## src/rtl/fetch_sequencer.sv

```systemverilog
// Program-counter sequencer for a combinational-ROM fetch: ProgCtr updates one cycle after its cause.
// Optional run-cycle counter output CycleCnt when FETCH_CYCLE_CNT_EN is defined.
module fetch_sequencer #(
   parameter int A = 12
) (
   input  logic         Clk,
   input  logic         Reset,
   input  logic         Start,
   input  logic [A-1:0] StartAddr,
   input  logic         Halt,
   input  logic         Stall,
   input  logic         BranchAbs,
   input  logic         BranchRel,
   input  logic         Taken,
   input  logic [A-1:0] Target,
   output logic [A-1:0] ProgCtr,
   output logic         Busy,
   output logic         Done
`ifdef FETCH_CYCLE_CNT_EN
   ,
   output logic [15:0]  CycleCnt
`endif
);

   typedef enum logic [1:0] {
      IDLE = 2'd0,
      RUN  = 2'd1,
      DONE = 2'd2
   } state_t;

   state_t state;

   // Busy/Done are registered alongside state so they never see input glitches.
   always_ff @(posedge Clk) begin
      if (Reset) begin
         state   <= IDLE;
         ProgCtr <= '0;
         Busy    <= 1'b0;
         Done    <= 1'b0;
      end else begin
         case (state)
            IDLE, DONE: begin
               if (Start) begin
                  state   <= RUN;
                  ProgCtr <= StartAddr;
                  Busy    <= 1'b1;
                  Done    <= 1'b0;
               end
            end
            RUN: begin
               if (Halt) begin
                  state <= DONE;
                  Busy  <= 1'b0;
                  Done  <= 1'b1;
               end else if (Stall) begin
                  ProgCtr <= ProgCtr;
               end else if (BranchAbs && Taken) begin
                  ProgCtr <= Target;
               end else if (BranchRel && Taken) begin
                  // Unsigned add of the two's-complement offset wraps modulo 2^A.
                  ProgCtr <= ProgCtr + Target;
               end else begin
                  ProgCtr <= ProgCtr + A'(1);
               end
            end
            default: begin
               state   <= IDLE;
               ProgCtr <= '0;
               Busy    <= 1'b0;
               Done    <= 1'b0;
            end
         endcase
      end
   end

`ifdef FETCH_CYCLE_CNT_EN
   always_ff @(posedge Clk) begin
      if (Reset) begin
         CycleCnt <= '0;
      end else if (state == RUN) begin
         if (CycleCnt != 16'hFFFF)
            CycleCnt <= CycleCnt + 16'd1;
      end else if (Start) begin
         CycleCnt <= '0;
      end
   end
`endif

endmodule

```

## config.mk

```make
export PLATFORM = ihp-sg13g2
export DESIGN_NAME = fetch_sequencer
export DESIGN_NICKNAME = d
export VERILOG_FILES = /design/src/rtl/fetch_sequencer.sv
export SDC_FILE = /design/constraint.sdc
export NUM_CORES = 1
export LEC_CHECK = 0
export ABC_AREA = 1
export BUFFER_PORTS_ARGS = -buffer_cell sg13g2_buf_2
export CAP_MARGIN = 20
export CORE_MARGIN = 25
export CORE_UTILIZATION = 56
export DETAILED_ROUTE_END_ITERATION = 10
export PLACE_DENSITY = 0.86
export SLEW_MARGIN = 20
export SYNTH_ARGS = -nofsm -noshare
export SYNTH_HDL_FRONTEND = slang
export SYNTH_SLANG_ARGS = --single-unit
```

## constraint.sdc

```tcl
create_clock -name Clk -period 3.66 [get_ports Clk]
set_clock_uncertainty 0.1 [all_clocks]
set_input_delay 0.732 -clock Clk [delete_from_list [all_inputs] [get_ports Clk]]
set_output_delay 0.732 -clock Clk [all_outputs]
set_load 0.1 [all_outputs]
```

## Word-level counts from Yosys, hierarchy flattened

Cells that the tools add are included.

- Output and inout port bits: 14
- Logic and storage cells: 33
- Bits of input ports: 32
- Bits in registers: 16

- Reductions and logical operators: 6
- Multiplexer cells: 15
- Add/subtract/negate cells: 2
- Equality and inequality tests: 6

Operators with widths:

| cell | count |
|---|---|
| 12-bit two-way mux | 5 |
| 12-bit case mux with 2 select lines | 1 |
| 12-bit by 1-bit adder with 12-bit output (second input constant) | 1 |
| 12-bit adder | 1 |
| 2-bit inequality test (second input constant) | 4 |
| 1-bit two-way mux | 4 |
| 2-bit two-way mux | 2 |
| 1-bit case mux with 2 select lines | 2 |
| 2-bit case mux with 2 select lines | 1 |
| 3-bit AND reduction | 1 |
| 2-bit by 1-bit == test with 1-bit output (second input constant) | 1 |
| 2-bit == test (second input constant) | 1 |
| 1-bit logical AND | 2 |
| 2-bit logical NOT | 1 |
| 2-bit AND reduction | 1 |
| 2-bit OR reduction | 1 |

## Logic depth before layout (Yosys ltp)

Gate-level depths: netlist of the first run.

- Depth after elaboration: 6
- Depth in mapped cells: 21
- Depth with buffers taken out: 21

## Worst setup path before layout of the first run

OpenSTA, ideal clock, no wires.

- Path type: input-to-reg
- From: input port BranchRel
- To: register ProgCtr[11]
- Slack: 1.411 ns
- Cell stages on the path: 21
- Arrival time: 2.025 ns
- Required time: 3.436 ns
- Library setup time: 0.124 ns
- Cells stage by stage: nand2_2 > nor2_2 > nor2_1 > o21ai_1 > nand2_1 > nand2_2 > nand2_2 > nand2_2 > nand2_2 > nand3_1 > nand3_1 > nand2_2 > nand2_2 > nand2_2 > nand3_1 > nand2_1 > nand2_1 > nand2_1 > nand3_1 > nand2_1 > a21oi_1

- Cells in the longest elaborated chain, start to end: 6

Ends and longest elaborated chain:

| item | RTL line | RTL |
|---|---|---|
| from (decl) | 13 | `input logic BranchRel,` |
| 1-bit logical AND | 59 | `end else if (BranchRel && Taken) begin` |
| 12-bit two-way mux | 59 |  |
| 12-bit two-way mux | 57 | `end else if (BranchAbs && Taken) begin` |
| 12-bit two-way mux | 55 | `end else if (Stall) begin` |
| 12-bit two-way mux | 51 | `if (Halt) begin` |
| 12-bit case mux with 2 select lines | 41 | `case (state)` |
| to (signal assigned) | 45 | `ProgCtr <= StartAddr;` |
| to (signal assigned) | 56 | `ProgCtr <= ProgCtr;` |
| to (signal assigned) | 58 | `ProgCtr <= Target;` |
| to (decl) | 16 | `output logic [A-1:0] ProgCtr,` |

No other way between the ends. The select of a mux whose other input is x is not followed.
A chain may end at the register's enable or synchronous reset.

## Final worst setup path of the first run

- From: input port Taken
- To: register ProgCtr[11]

- Cells in the longest elaborated chain, start to end: 6
- Elaborated cells between the ends (all ways): 7

Ends and longest elaborated chain:

| item | RTL line | RTL |
|---|---|---|
| from (decl) | 14 | `input logic Taken,` |
| 1-bit logical AND | 59 |  |
| 12-bit two-way mux | 59 |  |
| 12-bit two-way mux * | 57 |  |
| 12-bit two-way mux * | 55 |  |
| 12-bit two-way mux * | 51 |  |
| 12-bit case mux with 2 select lines * | 41 |  |

Mark *: on every way between the ends. The rest lies on a longest branch, timed or not. The select of a mux whose other input is x is not followed.

==> results.json, run 1 <==
{
  "whs_ps": 248,
  "cts_tree": "done",
  "post_cts_resized": 0,
  "setup_violations": 0,
  "cts.clk_slew.worst_paths_ps": 80,
  "path_max_fanout": 8,
  "cpMostUsedCell": "nand2_2",
  "die_y_um": 114,
  "area_growth_pct": 24.1,
  "slew-limit-headroom_pct": 86.7,
  "crit_family": "simple AND/OR/NAND/NOR gates",
  "wl_metal2_um": 2950,
  "hold_class": "flip-flop to flip-flop",
  "yosys.area.top_type_share_pct": 30.3,
  "rows": 16,
  "wl_per_cell_um": 20.3,
  "fp.dieW_um": 114,
  "ctsHoldBuffers": 0,
  "grt_first_pass_wirelength_um": 8320,
  "drv_cap": 0,
  "ios": 46,
  "drive_above_1_share_pct": 22.8,
  "num_vias": 1366,
  "yosys_warnings": 1,
  "root_buffer": "buf_2",
  "antenna_left": 0,
  "slew_violations": 0,
  "cts_buffer_depth": 2,
  "dieArea_um2": 12900,
  "wl_metal3_um": 2220,
  "synth_area_leaders": "dfrbpq_1, a21oi_1, inv_1, o21ai_1, nor2_1",
  "taps": 0,
  "totalWireLength_um": 5260,
  "cts_htree_levels": 1,
  "avgSynthCellArea_um2": 11.5,
  "rsz0062_at_grt": "no",
  "portBuffers": 45,
  "path_cells": "buf_2 > nand2_2 > buf_1 > nor2_2 > xnor2_1 > nand2_1 > nand2_2 > nand2_2 > nand2_2 > nand2_2 > nand3_1 > nand3_1 > nand2_2 > nand2_2 > nand2_2 > nand3_1 > nand2_1 > nand3_1 > nand3_1 > nand2_1 > a21oi_1",
  "synth_area_um2": 2260,
  "path_buf_inv": 2,
  "post-cts-setup-buffer-count": 0,
  "drc": 0,
  "max_stage_delay_ps": 160,
  "design.final.nets": 293,
  "synth_cell_types": 21,
  "grt_max_degree": 9,
  "dp_hpwl_um": 4530,
  "period_share_pct": 63.2,
  "routabilityCongestion": 0.506,
  "dp_worst_setup_slack_ps": 1170,
  "critPathArrivalTime_ps": 2280,
  "clk_latency_ps": 180,
  "grtUsageTotal_pct": 5.75,
  "grt_pass1_vias": 1444,
  "setup_tns_ps": 0,
  "outcome": "finished, final reports clean",
  "cp_slowest_cell": "buf_1",
  "worstMarginPinSlew_ps": 334,
  "total_power_uw": 429,
  "power_leakage_uw": 0.0757,
  "start_util_pct": 59.5,
  "path_class": "input pin to flip-flop",
  "first_pass_iters": 4,
  "via_per_inst": 5.27,
  "syn_inst": 196,
  "cp-end-kind": "flip-flop",
  "fmax_mhz": 432,
  "synth_seq_area_share_pct": 30.3,
  "diodes": 0,
  "routed-wl-metal4_um": 87,
  "synth-seq-cells": 14,
  "antenna_found_initial": 0,
  "fill_cells": 197,
  "start_kind": "input pin",
  "grt-ovfl-total": 0,
  "finalHoldViolations": 0,
  "required_ps": 3620,
  "fin_crit_ps": 2310,
  "power_density_nw_per_um2": 153,
  "final_cell_mix": "buf_2, a21oi_1, inv_1, nor2_1",
  "final_common_cell": "buf_2",
  "core_area_um2": 3800,
  "setup_slack_ps": 1350,
  "dr.max_layer_used": "Metal4",
  "synth_top_cell_by_area": "dfrbpq_1",
  "drv_fanout": 0,
  "ir_drop_mv": 1.32,
  "cts_made_buffers": 3,
  "final_util_pct": 73.8,
  "dr.first_iter.drc_count": 59,
  "clkSinkCount": 14
}
==> cell families after synthesis <==
family          share of synthesized area (%)
flops                                    30.3
compound gates                           27.7
other cells                             0.321
xor+xnor                                 7.06
buf+inv                                  10.3
simple gates                             24.2
==> flip-flops by register name, summed over array words and instances, names as in the netlist <==
name	cells
ProgCtr	12
Done	1
state	1
==> area by class of cell <==
cell class                      count  area, um2  share of cell area [%]
Multi-Input combinational cell    140       1340                    47.6
Sequential cell                    14        686                    24.4
Timing Repair Buffer               53        466                    16.6
Clock buffer                        3       27.2                   0.970
Tie cell                           14        102                    3.62
Inverter                           35        191                    6.79
==> worst register-to-register path, stage by stage (launching register included) <==
cell and delay, ps:
dfrbpq_1 220, inv_1 130, nor2_1 190, inv_1 180, a21oi_1 110, nor2_1 150
inv_1 140, buf_1 170, buf_1 190, a21oi_1 60, a221oi_1 140
==> Yosys cell counts (all sizes together) <==
master and count:
nor2b 3, a22oi 3, inv 35, nand2b 2
nor2 21, xnor2 5, and3 1, xor2 6
nor3 3, dfrbpq 14, o21ai 17, tiehi 1
or2 1, a21oi 36, buf 6, a21o 1
a221oi 7, nand3 8, nand2 26
==> per-layer routing <==
layer / vias to the layer above / global-route usage [%]
Metal1: 769 / -
Metal2: 576 / 14.8
Metal3: 21 / 8.93
Metal4: 0 / 0
Metal5: - / 0
==> power breakdown <==
group / total (uW) / internal [uW] / switching, uW
Clock: 48.8 / 16.6 / 32.1
Combinational: 150 / 43.0 / 107
Sequential: 230 / 222 / 7.54
Total: 429 / 282 / 147
==> metrics by stage <==
stage	cells	instance area, um2
floorplan	209	2360
global placement	256	2780
detailed placement	256	2780
CTS	259	2810
global route	259	2810
finish	259	2810
==> final timing paths <==
path,from,endpoint,slack [ps],depth (start not counted)
setup reg to reg,state[0],ProgCtr[7],1740,10
hold reg to reg,ProgCtr[5],ProgCtr[5],250,2
hold / removal,ProgCtr[5],ProgCtr[5],250,2
setup / recovery,Taken,ProgCtr[11],1350,21
No activity file was read; power rests on OpenSTA's default activity.
==> inputs of run 2 (changes only) <==
Settings changed: CORE_UTILIZATION 56 to 47, PLACE_DENSITY 0.86 to 0.77.
Clock period 3.66 ns to 1.85 ns, I/O delays scaled along.
==> run 2 against run 1 <==
Cell count increased by 9.7%. Clock-buffer cell count is 1 higher. First-iteration DRC count increased by 61%.
==> results.json, run 2 (synthesis results as in run 1) <==
{
  "hold_start": "Reset",
  "final_cell_mix": "buf_2, inv_1, a21oi_1, buf_1, nor2_1",
  "r2r-start": "ProgCtr[0]",
  "dr.max_layer_used": "Metal4",
  "dp_hpwl_um": 4690,
  "fp.dieW_um": 119,
  "via_per_inst": 5.12,
  "slew_violations": 0,
  "reg2reg_slack_ps": 120,
  "portBuffers": 45,
  "dr.first_iter.drc_count": 95,
  "drc": 0,
  "wl_metal2_um": 2990,
  "period_share_pct": 98.8,
  "die_y_um": 119,
  "path_class": "input pin to flip-flop",
  "top_register": "ProgCtr",
  "totalWireLength_um": 5560,
  "core_area_um2": 4410,
  "grtUsageTotal_pct": 5.31,
  "worstMarginPinSlew_ps": 234,
  "r2r_end": "ProgCtr[11]",
  "root_buffer": "buf_2",
  "ios": 46,
  "cts_made_buffers": 3,
  "fill_cells": 268,
  "fmax_mhz": 547,
  "area_growth_pct": 35.8,
  "cts_htree_levels": 1,
  "cts_buffer_depth": 2,
  "setup_slack_ps": 22.4,
  "drv_cap": 0,
  "rsz0062_at_grt": "yes",
  "comb_power_share_pct": 36.2,
  "critPathArrivalTime_ps": 1800,
  "path_max_fanout": 3,
  "grt_max_degree": 9,
  "grt-ovfl-total": 0,
  "whs_ps": 212,
  "final_common_cell": "buf_2",
  "routabilityCongestion": 0.510,
  "slew-limit-headroom_pct": 90.7,
  "routed-wl-metal4_um": 89,
  "required_ps": 1820,
  "switching_share_pct": 34.3,
  "drv_fanout": 0,
  "power_leakage_uw": 0.0929,
  "setup_violations": 0,
  "reg_top3": "ProgCtr: 12 flops, Done: 1 flops, state: 1 flops",
  "clk_latency_ps": 190,
  "cts_tree": "done",
  "p_switching_uw": 303,
  "reg2regPathDepth": 19,
  "clkPwrFrac_pct": 12.3,
  "sequentialPowerShare_pct": 51.6,
  "cts.clk_slew.worst_paths_ps": 80,
  "drive_above_1_share_pct": 23.9,
  "clkSinkCount": 14,
  "start_kind": "input pin",
  "largest_reg_flops": 12,
  "dp_worst_setup_slack_ps": -178,
  "power_density_nw_per_um2": 287,
  "outcome": "finished, final reports clean",
  "diodes": 0,
  "wl_metal3_um": 2490,
  "first_pass_iters": 4,
  "grt_first_pass_wirelength_um": 8620,
  "cp-end-kind": "flip-flop",
  "critPathLaunch": "Target[0]",
  "timing.hold.worst_path_depth": 2,
  "hold_end": "Done",
  "setup_tns_ps": 0,
  "intPower_uw": 579,
  "num_vias": 1453,
  "dieArea_um2": 14300,
  "design.final.nets": 317,
  "grt_pass1_vias": 1451,
  "rows": 17,
  "ir_drop_mv": 5.06,
  "wl_per_cell_um": 19.6,
  "fin_crit_ps": 1830,
  "start_util_pct": 51.3,
  "hold_class": "input pin to flip-flop",
  "antenna_left": 0,
  "finalHoldViolations": 0,
  "taps": 0,
  "antenna_found_initial": 0
}
[run 2: routing by layer]
| metal | global-route usage [%] | vias up |
|---|---|---|
| Metal1 | - | 819 |
| Metal2 | 12.9 | 605 |
| Metal3 | 8.83 | 29 |
| Metal4 | 0 | 0 |
| Metal5 | 0 | - |
[run 2: critical path, cell delays in order]
cell	delay [ps]
buf_2	50
inv_1	30
nand3_1	50
nand2_1	100
o21ai_1	150
nand2_1	100
nand2_2	40
nand2_2	50
nand2_2	40
nand2_2	50
nand3_1	70
nand3_1	110
nand2_2	60
nand2_2	60
nand2_2	40
nand3_1	110
nand2_2	60
nand2_2	50
nand2_2	30
nand3_1	80
nand2_1	50
a21oi_2	50
[run 2: cell type report]
cell class	instances	area, um2	area share [%]
inverter	35	191	6.20
multi-input combinational	140	1370	44.5
tie	14	102	3.31
clock buffer	4	34.5	1.12
sequential	14	688	22.4
timing repair buffer	77	691	22.5
[run 2: worst max path at each step]
stage | endpoint | slack (ps) | cells past startpoint
floorplan | ProgCtr[11] | -40 | 21
global placement | ProgCtr[11] | -100 | 20
detailed placement | ProgCtr[11] | -180 | 20
CTS | ProgCtr[11] | 30 | 19
global route | ProgCtr[11] | -140 | 22
finish | ProgCtr[11] | 20 | 22
[run 2: through the flow]
step                instances  cell area, um2  util [%]  total power (uW)
floorplan                 209            2360         -               684
global route              284            3070      69.7               926
global placement          278            2940      66.8               771
finish                    284            3070      69.7               882
detailed placement        278            2940      66.8               774
CTS                       282            2980      67.5               875
[run 2: power by group through the flow]
stage | registers [uW] | clock network, uW | logic, uW
global route | 458 | 122 | 347
detailed placement | 465 | 0 | 308
global placement | 465 | 0 | 306
floorplan | 562 | 0 | 123
finish | 455 | 108 | 319
CTS | 455 | 110 | 309
[run 2: timing repair]
action	CTS	global route
gates resized for setup	0	10
setup buffers	0	2
endpoints found under the setup margin	0	4
hold buffers	0	0
==> inputs of run 3 (changes only) <==
Settings changed: MAX_ROUTING_LAYER set to Metal4, TNS_END_PERCENT set to 20.
==> run 3 against run 2 <==
Global-route usage is 2.3 points higher. Cell count increased by 0.35%. Largest cell class unchanged. Maximum frequency increased by 1.1%. Critical path type unchanged. Wire length up 1.5%. Via count is 1.7% higher.
==> results.json, run 3 (synthesis results as in run 1) <==
{
  "final_util_pct": 69.4,
  "path_class": "input pin to flip-flop",
  "final_cell_mix": "buf_2, a21oi_1, inv_1, buf_1, nor2_1",
  "critPathArrivalTime_ps": 1790,
  "fp.dieW_um": 119,
  "drv_cap": 0,
  "area_growth_pct": 35.2,
  "setup_slack_ps": 42.4,
  "cts.clk_slew.worst_paths_ps": 80,
  "outcome": "finished, final reports clean",
  "grt-ovfl-total": 0,
  "design.final.nets": 318,
  "cp-end-kind": "flip-flop",
  "dieArea_um2": 14300,
  "power_leakage_uw": 0.0952,
  "root_buffer": "buf_2",
  "ir_drop_mv": 1.99,
  "ctsHoldBuffers": 0,
  "portBuffers": 45,
  "dr.first_iter.drc_count": 145,
  "fmax_mhz": 553,
  "core_area_um2": 4410,
  "dp.cells": 277,
  "totalWireLength_um": 5650,
  "cts_buffer_depth": 2,
  "drc": 0,
  "ios": 46,
  "clkSinkCount": 14,
  "start_kind": "input pin",
  "slew_violations": 0,
  "largest_reg_flops": 12,
  "period_share_pct": 97.7,
  "antenna_found_initial": 0,
  "via_per_inst": 5.18,
  "grt_pass1_vias": 1515,
  "final_common_cell": "buf_2",
  "cts_tree": "done",
  "diodes": 0,
  "cts_made_buffers": 3,
  "hold_class": "input pin to flip-flop",
  "drv_fanout": 0,
  "finalNonFillerCells": 285,
  "path_max_fanout": 4,
  "first_pass_iters": 4,
  "drive_above_1_share_pct": 22.5,
  "wl_per_cell_um": 19.8,
  "antenna_left": 0,
  "required_ps": 1830,
  "fill_cells": 265,
  "start_util_pct": 51.3,
  "clk_latency_ps": 190,
  "dp_hpwl_um": 4740,
  "total_power_uw": 882,
  "rsz0062_at_grt": "yes",
  "cts_htree_levels": 1,
  "wl_metal2_um": 2990,
  "worstMarginPinSlew_ps": 319,
  "num_vias": 1477,
  "routed-wl-metal4_um": 99,
  "routabilityCongestion": 0.626,
  "wl_metal3_um": 2550,
  "die_y_um": 119,
  "slew-limit-headroom_pct": 87.3,
  "setup_tns_ps": 0,
  "reg2regPathDepth": 9,
  "taps": 0,
  "rows": 17,
  "finalHoldViolations": 0,
  "top_register": "ProgCtr",
  "grtUsageTotal_pct": 7.59,
  "fin_crit_ps": 1810,
  "reg_top3": "ProgCtr: 12 flops, Done: 1 flops, state: 1 flops",
  "power_density_nw_per_um2": 288,
  "setup_violations": 0,
  "dp_worst_setup_slack_ps": -167,
  "grt_first_pass_wirelength_um": 8850,
  "timing.hold.worst_path_depth": 2,
  "grt_max_degree": 9
}
-- run 3: cell count changes in the layout (fill, tap and decap cells not counted) --
cell and change:
nand2_1 +4, a21oi_2 -2, nand2_2 -4, buf_1 -1, a21oi_1 +2, buf_2 +2
-- run 3: final timing paths --
kind / startpoint / endpoint / slack [ps]
min: Reset / Done / 210
max reg2reg: state[0] / ProgCtr[8] / 160
max: Taken / ProgCtr[11] / 40
min reg2reg: ProgCtr[5] / ProgCtr[5] / 260
-- run 3: worst max-delay path, cell delays in order --
cell,delay (ps)
buf_16,50
nand2_2,80
nor2_2,90
nor2_2,40
o21ai_1,130
nand2_1,90
nand2_2,50
nand2_2,50
nand2_2,40
nand2_2,50
nand3_1,50
nand3_1,110
nand2_2,60
nand2_2,60
nand2_2,40
nand3_1,80
nand2_1,60
nand2_1,50
nand2_1,40
nand3_1,80
nand2_1,50
a21oi_1,50
-- run 3: through the flow --
step / area [um2] / hold slack (ps)
finish: 3060 / 209
global route: 3060 / 198
CTS: 2970 / 206
detailed placement: 2940 / 233
global placement: 2940 / 228
floorplan: 2360 / 389
-- run 3: layer usage --
| metal | track usage (%) | vias up | share of wire (%) |
|---|---|---|---|
| Metal2 | 13.1 | 632 | 53 |
| Metal4 | 0 | 0 | 1.8 |
| Metal5 | - | - | 0 |
| Metal3 | 9.21 | 24 | 45 |
| Metal1 | - | 821 | - |
-- run 3: report_power, final --
part           total, uW  internal (uW)  switching, uW
sequential           455            440           15.7
combinational        318            101            216
clock                109           38.9           70.5
total                882            580            303
-- run 3: cell type report --
class	count	area [um2]	share of cell area (%)
clock buffers	4	34.5	1.13
tie cells	14	102	3.32
repair buffers	78	702	23.0
flip-flops and latches	14	688	22.5
multi-input cells	140	1340	43.9
inverters	35	191	6.23
-- run 3: what timing repair did --
action	4_1_cts	5_1_grt
setup buffers	0	4
setup endpoints to repair	0	4
resized for setup	0	5
